`config.mk`:
```
export PLATFORM = asap7
export DESIGN_NAME = int_ctxt_ctrl
export DESIGN_NICKNAME = d
export VERILOG_FILES = /design/src/rtl/int_ctxt_pkg.sv /design/src/rtl/int_ctxt_ctrl.sv
export SDC_FILE = /design/constraint.sdc
export NUM_CORES = 1
export LEC_CHECK = 0
export ABC_AREA = 1
export BUFFER_PORTS_ARGS = -buffer_cell BUFx4_ASAP7_75t_R
export CORE_MARGIN = 1.5
export CORE_UTILIZATION = 46
export CORNER = TC
export DETAILED_ROUTE_END_ITERATION = 7
export MAX_ROUTING_LAYER = M5
export PLACE_DENSITY = 0.81
export SLEW_MARGIN = 20
export SYNTH_ARGS = -nofsm -noshare
export SYNTH_HDL_FRONTEND = slang
export SYNTH_SLANG_ARGS = --single-unit
```
`constraint.sdc`:
```
# times in ps, capacitances in fF
create_clock -name clk -period 340 [get_ports clk]
set_input_delay 17 -clock clk [delete_from_list [all_inputs] [get_ports clk]]
set_output_delay 17 -clock clk [all_outputs]
set_load 5 [all_outputs]
```
`src/rtl/int_ctxt_pkg.sv`:
```
// Shared sizing, context field layout and FSM encoding for the interrupt context controller.
// The context is packed MSB first as {pc, ctxt_addr, bit_cnt, pass, mask, C_F}.
package int_ctxt_pkg;

  localparam int DATA_WIDTH     = 16;
  localparam int DATA_DEPTH     = 128;
  localparam int ADDR_WIDTH_MEM = 16;
  localparam int STACK_DEPTH    = 8;
  localparam int PASS_W         = 3;

  localparam logic [ADDR_WIDTH_MEM-1:0] ISR_ADDR = 16'h0100;

  localparam int CTXT_W  = 2*ADDR_WIDTH_MEM + 2*DATA_WIDTH + PASS_W + DATA_DEPTH;
  localparam int RES_W   = CTXT_W - ADDR_WIDTH_MEM;
  localparam int DEPTH_W = $clog2(STACK_DEPTH + 1);

  localparam int CF_LSB    = 0;
  localparam int MASK_LSB  = CF_LSB + DATA_DEPTH;
  localparam int PASS_LSB  = MASK_LSB + DATA_WIDTH;
  localparam int BCNT_LSB  = PASS_LSB + PASS_W;
  localparam int CADDR_LSB = BCNT_LSB + DATA_WIDTH;
  localparam int PC_LSB    = CADDR_LSB + ADDR_WIDTH_MEM;

  typedef enum logic [2:0] {
    ST_IDLE     = 3'd0,
    ST_SAVE     = 3'd1,
    ST_ENTER    = 3'd2,
    ST_RET_REQ  = 3'd3,
    ST_WAIT_RDY = 3'd4,
    ST_RESUME   = 3'd5
  } state_e;

endpackage

```
`src/rtl/int_ctxt_ctrl.sv`:
```
// Interrupt entry/return sequencer: saves the live context to a stack and reloads it on reti.
// Entry: boundary to pc_load in 2 cycles; return waits unbounded on ctxt_rdy. INT_NEST_EN enables nesting.
module int_ctxt_ctrl
  import int_ctxt_pkg::*;
(
  input  logic                      clk,
  input  logic                      rst,
  input  logic                      irq,
  input  logic                      instr_bnd,
  input  logic                      reti,
  input  logic [CTXT_W-1:0]         cur_ctxt,
  output logic                      int_set,
  output logic                      ret_valid,
  output logic [ADDR_WIDTH_MEM-1:0] ret_addr,
  output logic [ADDR_WIDTH_MEM-1:0] ctxt_addr,
  output logic [DATA_WIDTH-1:0]     tmp_bit_cnt,
  output logic [PASS_W-1:0]         tmp_pass,
  output logic [DATA_WIDTH-1:0]     tmp_mask,
  output logic [DATA_DEPTH-1:0]     tmp_C_F,
  input  logic                      ctxt_rdy,
  input  logic [ADDR_WIDTH_MEM-1:0] ret_addr_ret,
  input  logic [ADDR_WIDTH_MEM-1:0] ctxt_addr_ret,
  input  logic [DATA_WIDTH-1:0]     tmp_bit_cnt_ret,
  input  logic [PASS_W-1:0]         tmp_pass_ret,
  input  logic [DATA_WIDTH-1:0]     tmp_mask_ret,
  input  logic [DATA_DEPTH-1:0]     tmp_C_F_ret,
  output logic                      stall,
  output logic                      pc_load,
  output logic [ADDR_WIDTH_MEM-1:0] pc_load_val,
  output logic                      ctxt_load,
  output logic [RES_W-1:0]          res_ctxt,
  output logic                      err
);

  state_e                      state_q, state_d;
  logic [DEPTH_W-1:0]          depth_q, depth_d;
  logic [CTXT_W-1:0]           save_q, save_d;
  logic [RES_W-1:0]            res_q, res_d;
  logic [ADDR_WIDTH_MEM-1:0]   pcv_q, pcv_d;
  logic                        int_set_q, int_set_d;
  logic                        ret_valid_q, ret_valid_d;
  logic                        pc_load_q, pc_load_d;
  logic                        ctxt_load_q, ctxt_load_d;
  logic                        stall_q, stall_d;
  logic                        err_q, err_d;
  logic                        irq_ok;

`ifdef INT_NEST_EN
  assign irq_ok = (depth_q < DEPTH_W'(STACK_DEPTH));
`else
  assign irq_ok = (depth_q == '0);
`endif

  always_comb begin
    state_d = state_q;
    depth_d = depth_q;
    save_d  = save_q;
    res_d   = res_q;
    pcv_d   = pcv_q;
    err_d   = 1'b0;
    unique case (state_q)
      ST_IDLE: begin
        // reti takes priority; a refused irq simply stays pending on the level input
        if (instr_bnd) begin
          if (reti) begin
            if (depth_q != '0) state_d = ST_RET_REQ;
            else               err_d   = 1'b1;
          end else if (irq && irq_ok) begin
            state_d = ST_SAVE;
            save_d  = cur_ctxt;
          end
        end
      end
      ST_SAVE: begin
        depth_d = depth_q + DEPTH_W'(1);
        pcv_d   = ISR_ADDR;
        state_d = ST_ENTER;
      end
      ST_ENTER:   state_d = ST_IDLE;
      ST_RET_REQ: state_d = ST_WAIT_RDY;
      ST_WAIT_RDY: begin
        if (ctxt_rdy) begin
          pcv_d   = ret_addr_ret;
          res_d   = {ctxt_addr_ret, tmp_bit_cnt_ret, tmp_pass_ret, tmp_mask_ret, tmp_C_F_ret};
          depth_d = depth_q - DEPTH_W'(1);
          state_d = ST_RESUME;
        end
      end
      ST_RESUME:  state_d = ST_IDLE;
      default:    state_d = ST_IDLE;
    endcase

    // Strobes are decoded from the next state so every output comes straight from a flop.
    int_set_d   = (state_d == ST_SAVE);
    ret_valid_d = (state_d == ST_RET_REQ);
    pc_load_d   = (state_d == ST_ENTER) || (state_d == ST_RESUME);
    ctxt_load_d = (state_d == ST_RESUME);
    stall_d     = (state_d != ST_IDLE);
  end

  always_ff @(posedge clk or negedge rst) begin
    if (!rst) begin
      state_q     <= ST_IDLE;
      depth_q     <= '0;
      save_q      <= '0;
      res_q       <= '0;
      pcv_q       <= '0;
      int_set_q   <= 1'b0;
      ret_valid_q <= 1'b0;
      pc_load_q   <= 1'b0;
      ctxt_load_q <= 1'b0;
      stall_q     <= 1'b0;
      err_q       <= 1'b0;
    end else begin
      state_q     <= state_d;
      depth_q     <= depth_d;
      save_q      <= save_d;
      res_q       <= res_d;
      pcv_q       <= pcv_d;
      int_set_q   <= int_set_d;
      ret_valid_q <= ret_valid_d;
      pc_load_q   <= pc_load_d;
      ctxt_load_q <= ctxt_load_d;
      stall_q     <= stall_d;
      err_q       <= err_d;
    end
  end

  assign int_set     = int_set_q;
  assign ret_valid   = ret_valid_q;
  assign pc_load     = pc_load_q;
  assign pc_load_val = pcv_q;
  assign ctxt_load   = ctxt_load_q;
  assign res_ctxt    = res_q;
  assign stall       = stall_q;
  assign err         = err_q;

  assign ret_addr    = save_q[PC_LSB    +: ADDR_WIDTH_MEM];
  assign ctxt_addr   = save_q[CADDR_LSB +: ADDR_WIDTH_MEM];
  assign tmp_bit_cnt = save_q[BCNT_LSB  +: DATA_WIDTH];
  assign tmp_pass    = save_q[PASS_LSB  +: PASS_W];
  assign tmp_mask    = save_q[MASK_LSB  +: DATA_WIDTH];
  assign tmp_C_F     = save_q[CF_LSB    +: DATA_DEPTH];

endmodule
```
==> impl_metrics.py, run 1 <==
metrics = {
    "outcome": {
        "status": "finished with violations",
        "violations": "setup timing",
    },
    "yosys": {
        "ys_seq_elements": 403,
        "syn_avg_cell_area_um2": 0.155,
        "synth_top_area_share": 0.566,
        "yosys.cell_types.count": 24,
        "ys_top_cells_by_area": "DFFASRHQNx1 57%, OAI21x1 8.6%, NAND2x2 7.2%, NOR2x1 6.7%, INVx1 6.6%",
        "yosysSeqAreaShare": 0.566,
        "yosysTopAreaCell": "DFFASRHQNx1",
        "netlist_area_um2": 270,
        "syn_inst": 1742,
        "ys.warnings.count": 1,
    },
    "route": {
        "dr_total_vias": 30200,
        "antenna_left": 0,
        "drc": 0,
        "via_per_inst": 6.74,
        "drtIter0Drc": 760,
        "m4RoutedLength_mm": 2.01,
        "wl_m2_mm": 3.01,
        "wl_m3_mm": 6.58,
        "wl_mm": 12.6,
        "wl_per_cell_um": 2.82,
        "drtPass1Iterations": 4,
    },
    "power": {
        "ir_drop_v": 0.00724,
        "p_per_area_mw_per_mm2": 18500,
        "totalPowerFinal_mw": 8.87,
        "p_leak_nw": 413,
    },
    "floorplan": {
        "die_y_um": 27.2,
        "num_rows": 89,
        "start_util": 0.464,
        "io_pins": 792,
        "die_x_um": 27.2,
        "die_area_um2": 741,
        "coreArea_um2": 581,
    },
    "timing": {
        "rsz0062_at_grt": "yes",
        "fin_crit_ps": 345,
        "setup_viol": 5,
        "setup_ws_ps": -4.71,
        "slew_headroom": 0.469,
        "finalClockSkew_ps": 10.8,
        "finalHoldViolations": 0,
        "slew_violations": 0,
        "finalCritPeriodShare": 1.01,
        "tightestPinTransition_ps": 170,
        "fmax_mhz": 2900,
    },
    "final_layout": {
        "fin_nets": 4681,
        "drive_gt1_frac": 0.559,
        "multi_input_area_um2": 88.4,
        "fillers": 1397,
        "regArea_um2": 153,
        "fin_area_um2": 478,
        "area_growth_pct": 77.3,
        "diodes": 0,
    },
    "cts": {
        "numCtsBuffers": 23,
        "clkSlewWorstSetupHoldPaths_ps": 20,
        "cts_buffer_depth": 3,
        "cts_tree": "built",
        "cts_sinks": 403,
        "cts_root_buf": "BUFx8",
        "h-tree-depth": 1,
        "insertion_delay_ps": 96,
    },
    "grt": {
        "grt_max_degree": 111,
        "grt_usage": 0.196,
        "overflow": 0,
        "grt_pass1_wl_mm": 13.8,
        "grt_pass1_vias": 22800,
    },
    "setup_path": {
        "path_cells": "NAND2x2 -> BUFx6f -> NOR3x2 -> BUFx24 -> NOR2x1 -> AO21x1 -> BUFx2",
        "slowest_stage": "DFFASRHQNx1",
        "reg2reg_from": "state_q[0]$_DFF_PN0_",
        "critPathArrivalTime_ps": 421,
        "critPathLaunch": "state_q[0]$_DFF_PN0_",
        "critPathMaxFanout": 110,
        "path_class": "reg2reg",
        "cp-end-kind": "flop",
        "startpoint_type": "flop",
        "critPathMaxStageDelay_ps": 72,
        "cp_data_required_time_ps": 417,
    },
    "flow_run": {
        "drv_cap": 0,
    },
    "place": {
        "dp_hpwl_mm": 6.25,
        "post_dp_cell_area_um2": 368,
        "portBuffers": 791,
        "gp_congestion": 0.689,
    },
    "worst_hold_path": {
        "min_path_type": "in2async",
    },
}
-- state kept, by name (all words and copies together) (netlist names) --
| name | count |
|---|---|
| err | 1 |
| save_q | 195 |
| int_set | 1 |
| ret_valid | 1 |
| res_ctxt | 179 |
| pc_load | 1 |
| state_q | 3 |
| depth_q | 4 |
| stall | 1 |
| ctxt_load | 1 |
| pc_load_val | 16 |
-- repair_timing --
item / CTS / global route
setup endpoints to repair: 0 / 48
hold buffers: 623 / 747
setup buffers: 0 / 2
endpoints found under the hold margin: 497 / 272
-- final timing paths --
kind	cells after the start	slack, ps	to
worst max-delay path	7	-5	res_ctxt[178]$_DFFE_PN0P_
worst min-delay path	5	1	save_q[25]$_DFFE_PN0P_
worst max register to register	7	-5	res_ctxt[178]$_DFFE_PN0P_
worst min register to register	1	56	save_q[72]$_DFFE_PN0P_
max in group asynchronous	5	277	pc_load_val[10]$_DFFE_PN0P_
min in group clk	6	2	save_q[158]$_DFFE_PN0P_
-- synth_stat cells --
master,n
BUFx2,43
AO21x1,196
AND2x2,15
BUFx12f,21
BUFx4f,1
FAx1,1
NAND2x1,74
NOR3x2,1
BUFx6f,1
TIEHIx1,1
AND5x1,1
NAND2x2,134
NOR2x2,2
BUFx3,23
NOR3x1,2
OAI21x1,198
INVx1,407
XOR2x2,3
INVx2,1
NOR2x1,208
DFFASRHQNx1,403
AND3x1,1
AOI21x1,3
NAND3x1,2
-- power by group --
| group | internal, mW | switching (mW) |
|---|---|---|
| registers | 2.36 | 0.613 |
| logic | 2.25 | 2.56 |
| clock network | 0.571 | 0.521 |
-- kinds of logic (layout without fill, tap and decap cells) --
group / Yosys count / count (layout) / share of synthesized area
other: 1 / 403 / 0.000162
buffers and inverters: 497 / 2651 / 0.107
adder cells (fa/ha/maj): 1 / 1 / 0.000757
flip-flops: 403 / 403 / 0.566
XOR/XNOR: 3 / 3 / 0.00178
AO/OA/AOI/OAI: 397 / 397 / 0.150
AND/OR/NAND/NOR: 440 / 440 / 0.174
-- worst max-delay path, delay by kind of cell, from the launching register on --
| family | cells | cell delay, ps |
|---|---|---|
| buffers and inverters | 3 | 89 |
| AND/OR/NAND/NOR | 3 | 87 |
| AO/OA/AOI/OAI | 1 | 26 |
| flip-flops | 1 | 72 |
-- cells in the final DEF, fill, tap and decap left out, types with 2 or more instances in the layout --
cell type / count
OAI21x1: 198
BUFx6f: 15
NAND2x1: 74
DFFASRHQNx1: 403
BUFx8: 8
BUFx10: 11
AOI21x1: 3
NAND3x1: 2
BUFx2: 1372
BUFx4: 790
XOR2x2: 3
BUFx24: 2
BUFx12f: 2
BUFx4f: 2
NOR2x2: 5
AO21x1: 196
TIEHIx1: 403
AND2x2: 15
BUFx16f: 20
BUFx3: 19
NAND2x2: 134
NOR3x1: 2
INVx1: 407
NOR2x1: 205
-- stage by stage --
stage | setup WS, ps | util | cells | setup TNS (ps) | hold WS [ps]
global placement | 38.4 | 0.633 | 3065 | 0 | 32.6
global route | -10.2 | 0.823 | 4476 | -55.0 | -2.95
CTS | 2.75 | 0.728 | 3727 | 0 | -52.2
floorplan | 48.5 | - | 2144 | 0 | -4.16
detailed placement | 33.0 | 0.633 | 3065 | 0 | 32.5
finish | -4.71 | 0.823 | 4476 | -9.45 | 1.36
-- layer usage --
layer / vias to the layer above / share of wire / GRT usage
M5: 0 / 0.082 / 0.0744
M3: 3970 / 0.52 / 0.318
M2: 15600 / 0.24 / 0.288
M7: - / 0 / -
M1: 9825 / - / -
M6: 0 / 0 / -
M4: 817 / 0.16 / 0.0566
-- area by class of cell --
cell class | count | area share
clock buffers | 37 | 0.0194
clock inverters | 2 | 0.000823
multi-input cells | 841 | 0.185
well taps | 178 | 0.0108
tie cells | 403 | 0.0368
inverters | 408 | 0.0373
flip-flops and latches | 403 | 0.319
repair buffers | 2204 | 0.391
Note: power is estimated with default switching activity, not from simulation.
==> run 2: changes to the inputs <==
CTS_CLUSTER_SIZE = 28   (was not set)
SETUP_SLACK_MARGIN = 40.0   (was not set)
==> run 2 against run 1 <==
Worst hold slack worse by 4.0 ps. Utilization is 0.40 points lower. Non-clock buffer count decreased by 52. Critical path type unchanged. Critical path depth is 1 lower. Combinational power shrank 2%. The run ends with hold timing unresolved. Clock-buffer cell count is the same. Register-to-register slack better by 12 ps.
==> impl_metrics.py, run 2 (same netlist as run 1, synthesis figures left out) <==
metrics = {
    "outcome": {
        "status": "finished with violations",
        "violations": "hold timing",
    },
    "cts": {
        "h-tree-depth": 1,
        "cts_buffer_depth": 3,
        "cts_root_buf": "BUFx8",
        "numCtsBuffers": 23,
        "cts_tree": "built",
        "insertion_delay_ps": 95,
        "cts_sinks": 403,
        "clkSlewWorstSetupHoldPaths_ps": 17,
    },
    "floorplan": {
        "coreArea_um2": 581,
        "die_y_um": 27.2,
        "num_rows": 89,
        "start_util": 0.464,
        "io_pins": 792,
        "die_area_um2": 741,
        "die_x_um": 27.2,
    },
    "power": {
        "ir_drop_v": 0.00631,
        "p_per_area_mw_per_mm2": 18400,
        "totalPowerFinal_mw": 8.76,
        "p_leak_nw": 400,
    },
    "route": {
        "wl_per_cell_um": 2.90,
        "drtPass1Iterations": 7,
        "dr_total_vias": 30400,
        "drc": 0,
        "antenna_left": 0,
        "via_per_inst": 6.87,
        "wl_mm": 12.8,
        "drtIter0Drc": 1011,
    },
    "setup_path": {
        "slowest_stage": "DFFASRHQNx1",
        "cp_data_required_time_ps": 417,
        "path_delay_family": "simple AND/OR/NAND/NOR gates",
        "startpoint_type": "flop",
        "critPathArrivalTime_ps": 409,
        "path_cells": "NAND2x2 -> NOR3x2 -> BUFx24 -> NOR2x1 -> AO21x1 -> BUFx2",
        "path_buf_inv": 2,
        "critPathMaxFanout": 91,
        "cp-end-kind": "flop",
        "worstRegToRegCells": 6,
        "critPathMaxStageDelay_ps": 71,
        "cp_num_cells": 6,
        "path_class": "reg2reg",
    },
    "place": {
        "dp_hpwl_mm": 6.25,
        "post_dp_cell_area_um2": 368,
        "gp_congestion": 0.689,
        "portBuffers": 791,
    },
    "final_layout": {
        "fin_area_um2": 476,
        "final_common_cell": "BUFx2",
        "largest_reg_flops": 195,
        "fin_nets": 4629,
        "fillers": 1389,
        "diodes": 0,
        "drive_gt1_frac": 0.555,
        "utilization": 0.819,
        "area_growth_pct": 76.5,
        "multi_input_area_um2": 88.7,
        "final_cell_mix": "1312 x BUFx2, 790 x BUFx4, 407 x INVx1, 403 x DFFASRHQNx1, 403 x TIEHIx1",
        "largest_register": "save_q",
        "regArea_um2": 153,
    },
    "timing": {
        "tightestPinTransition_ps": 183,
        "fmax_mhz": 3010,
        "setup_viol": 0,
        "finalHoldViolations": 2,
        "fin_setup_tns_ps": 0,
        "rsz0062_at_grt": "yes",
        "finalClockSkew_ps": 10.5,
        "slew_headroom": 0.429,
        "finalCritPeriodShare": 0.979,
        "slew_violations": 0,
        "hold_slack_ps": -2.61,
        "fin_crit_ps": 333,
    },
    "worst_hold_path": {
        "min_path_type": "in2reg",
        "worstHoldPathCells": 7,
    },
    "grt": {
        "overflow": 0,
        "grt_usage": 0.196,
        "grt_pass1_vias": 23000,
        "grt_pass1_wl_mm": 13.8,
        "grt_max_degree": 111,
    },
    "flow_run": {
        "drv_cap": 0,
    },
}
-- run 2: changes by cell type in the layout (fill, tap and decap cells not counted), sizes merged --
| cell | change |
|---|---|
| BUF | -52 |
-- run 2: stage by stage --
| step | hold WS, ps | instances | setup slack [ps] |
|---|---|---|---|
| 6_report | -2.61 | 4424 | 7.28 |
| 5_1_grt | -1.69 | 4424 | 18.1 |
| 3_3_place_gp | 32.6 | 3065 | 38.4 |
| 2_1_floorplan | -4.16 | 2144 | 48.5 |
| 4_1_cts | -51.1 | 3726 | 39.0 |
| 3_5_place_dp | 32.5 | 3065 | 33.0 |
-- run 2: path summary, 6_finish.rpt --
kind / startpoint / to / slack, ps
max reg2reg: state_q[1]$_DFF_PN0_ / res_ctxt[98]$_DFFE_PN0P_ / 7
min in group asynchronous: rst / save_q[25]$_DFFE_PN0P_ / 7
min reg2reg: save_q[55]$_DFFE_PN0P_ / save_q[55]$_DFFE_PN0P_ / 56
min: irq / stall$_DFF_PN0_ / -3
max: state_q[1]$_DFF_PN0_ / res_ctxt[98]$_DFFE_PN0P_ / 7
max in group asynchronous: rst / pc_load_val[5]$_DFFE_PN0P_ / 272
-- run 2: final cells by class --
class | instances | area share
timing repair buffer | 2152 | 0.387
sequential | 403 | 0.321
multi-input combinational | 841 | 0.186
inverter | 408 | 0.0375
tie | 403 | 0.0370
clock buffer | 37 | 0.0195
tap | 178 | 0.0109
clock inverter | 2 | 0.000827
-- run 2: where the power goes --
part / internal (mW) / leakage (nW) / switching, mW
combinational: 2.15 / 311 / 2.55
sequential: 2.36 / 74.2 / 0.617
clock: 0.571 / 14.5 / 0.514
total: 5.08 / 400 / 3.68
-- run 2: repair_timing --
action | 4_1_cts | 5_1_grt
gates cloned | 0 | 2
pin swaps | 1 | 4
hold buffers | 622 | 688
setup endpoints to repair | 60 | 207
setup buffers | 0 | 8
hold endpoints to repair | 497 | 344
-- run 2: per-layer routing --
| layer | global-route usage | wire length (um) |
|---|---|---|
| M3 | 0.323 | 6580 |
| M7 | - | 0 |
| M2 | 0.283 | 3040 |
| M4 | 0.0596 | 2050 |
| M5 | 0.0734 | 1150 |
| M6 | - | 0 |
-- run 2: worst register-to-register path, stage by stage, from the launching register on --
cell and delay [ps]:
DFFASRHQNx1 71, NAND2x2 28, NOR3x2 35, BUFx24 44, NOR2x1 93, AO21x1 25
BUFx2 20
==> run 3: changes to the inputs <==
MAX_ROUTING_LAYER = not set   (was M5)
PLACE_DENSITY = 0.77   (was 0.81)
==> run 3 against run 2 <==
The run still ends with hold timing unresolved. Largest power group unchanged. Utilization up 2.2 points. Maximum frequency up 2.4%. Clock power about the same. Wire length up 2.7%. Die area unchanged. Global-route usage down 5.2 points. Register-to-register slack better by 8 ps. Flip-flop and latch count unchanged.
==> impl_metrics.py, run 3 (same netlist as run 1, synthesis figures left out) <==
metrics = {
    "route": {
        "wl_per_cell_um": 2.91,
        "dr_total_vias": 31000,
        "antenna_left": 0,
        "drtPass1Iterations": 6,
        "wl_mm": 13.2,
        "drc": 0,
        "drtIter0Drc": 868,
        "via_per_inst": 6.84,
    },
    "power": {
        "p_per_area_mw_per_mm2": 17900,
        "totalPowerFinal_mw": 8.77,
        "ir_drop_v": 0.00748,
        "p_leak_nw": 423,
    },
    "floorplan": {
        "num_rows": 89,
        "die_area_um2": 741,
        "coreArea_um2": 581,
        "io_pins": 792,
        "die_x_um": 27.2,
        "start_util": 0.464,
        "die_y_um": 27.2,
    },
    "timing": {
        "fmax_mhz": 3080,
        "hold_slack_ps": -15.6,
        "setup_viol": 0,
        "finalHoldViolations": 71,
        "tightestPinTransition_ps": 219,
        "finalClockSkew_ps": 15.0,
        "rsz0062_at_grt": "yes",
        "fin_crit_ps": 325,
        "slew_headroom": 0.316,
        "fin_setup_tns_ps": 0,
        "finalCritPeriodShare": 0.955,
        "slew_violations": 0,
    },
    "cts": {
        "h-tree-depth": 1,
        "cts_buffer_depth": 3,
        "cts_sinks": 403,
        "cts_tree": "built",
        "insertion_delay_ps": 101,
        "clkSlewWorstSetupHoldPaths_ps": 26,
        "cts_root_buf": "BUFx8",
        "numCtsBuffers": 23,
    },
    "setup_path": {
        "path_class": "reg2reg",
        "critPathMaxFanout": 34,
        "startpoint_type": "flop",
        "critPathArrivalTime_ps": 408,
        "cp_data_required_time_ps": 423,
        "cp-end-kind": "flop",
    },
    "final_layout": {
        "final_cell_mix": "1380 x BUFx2, 792 x BUFx4, 407 x INVx1, 403 x DFFASRHQNx1, 403 x TIEHIx1",
        "drive_gt1_frac": 0.574,
        "diodes": 0,
        "largest_register": "save_q",
        "final_common_cell": "BUFx2",
        "area_growth_pct": 81.3,
        "fin_nets": 4735,
        "largest_reg_flops": 195,
    },
    "worst_hold_path": {
        "min_path_type": "in2reg",
    },
    "place": {
        "gp_congestion": 0.600,
        "dp_hpwl_mm": 6.44,
        "portBuffers": 791,
    },
    "grt": {
        "overflow": 0,
        "grt_pass1_vias": 22400,
        "grt_usage": 0.144,
        "grt_max_degree": 139,
        "grt_pass1_wl_mm": 13.3,
    },
    "flow_run": {
        "drv_cap": 0,
    },
    "outcome": {
        "violations": "hold timing",
        "status": "finished with violations",
    },
}
==> run 3: cell types whose count changed in the layout (fill, tap and decap cells not counted), sizes merged <==
cell,delta
BUF,+101
INV,+8
CKINVDC,-1
==> run 3: worst paths after layout <==
path                                              from                  endpoint  slack, ps  depth (start not counted)
worst min-delay path                       cur_ctxt[5]     save_q[5]$_DFFE_PN0P_        -16                          5
min in group asynchronous                          rst  res_ctxt[97]$_DFFE_PN0P_         16                          6
worst max register to register    state_q[0]$_DFF_PN0_   save_q[131]$_DFFE_PN0P_         15                          8
max in group asynchronous                          rst  res_ctxt[59]$_DFFE_PN0P_        242                          6
worst max-delay path              state_q[0]$_DFF_PN0_   save_q[131]$_DFFE_PN0P_         15                          8
worst min register to register  save_q[67]$_DFFE_PN0P_    save_q[67]$_DFFE_PN0P_         56                          1
==> run 3: metrics by stage <==
step                std cells  hold WS, ps  instance area (um^2)  setup slack (ps)   util
global placement         3070         29.9                   368              33.8  0.634
CTS                      3737        -53.2                   424              39.9  0.729
floorplan                2144        -4.16                   287              48.5      -
finish                   4532        -15.6                   489              15.2  0.841
detailed placement       3070         30.9                   368              29.0  0.634
global route             4532        -19.4                   489              8.59  0.841
==> run 3: where the power goes <==
part           internal, mW  total, mW  switching (mW)
combinational          2.16       4.71            2.56
clock                 0.540       1.08           0.536
sequential             2.35       2.98           0.627
total                  5.05       8.77            3.72
==> run 3: area by class of cell <==
class | count | area [um^2]
Multi-Input combinational cell | 841 | 90.7
Clock inverter | 9 | 0.802
Sequential cell | 403 | 153
Timing Repair Buffer | 2258 | 196
Tap cell | 178 | 5.19
Clock buffer | 32 | 8.57
Inverter | 408 | 17.9
Fill cell | 1407 | 92.2
Tie cell | 403 | 17.6
==> run 3: per-layer routing <==
metal	wire length [um]	up-vias	global-route usage	part of all wire
M1	-	9934	-	-
M2	3050	15800	0.272	0.23
M3	6660	4277	0.296	0.51
M4	2180	931	0.0683	0.17
M5	1270	22	0.0757	0.096
M6	12	4	0	0.00091
M7	8	-	0	0.00061
==> run 3: critical path: stages, from the launching register on <==
cell and delay [ps]:
DFFASRHQNx1 76, NAND2x2 24, BUFx3 24, NOR2x2 13, NAND2x2 16, NOR2x2 28
BUFx24 41, NAND2x1 33, OAI21x1 19
==> run 3: what timing repair did <==
item / in CTS / in global routing
cloned: 0 / 11
endpoints found under the setup margin: 169 / 264
pin swaps: 0 / 14
hold buffers: 624 / 757
hold endpoints to repair: 556 / 391
setup buffers: 2 / 27
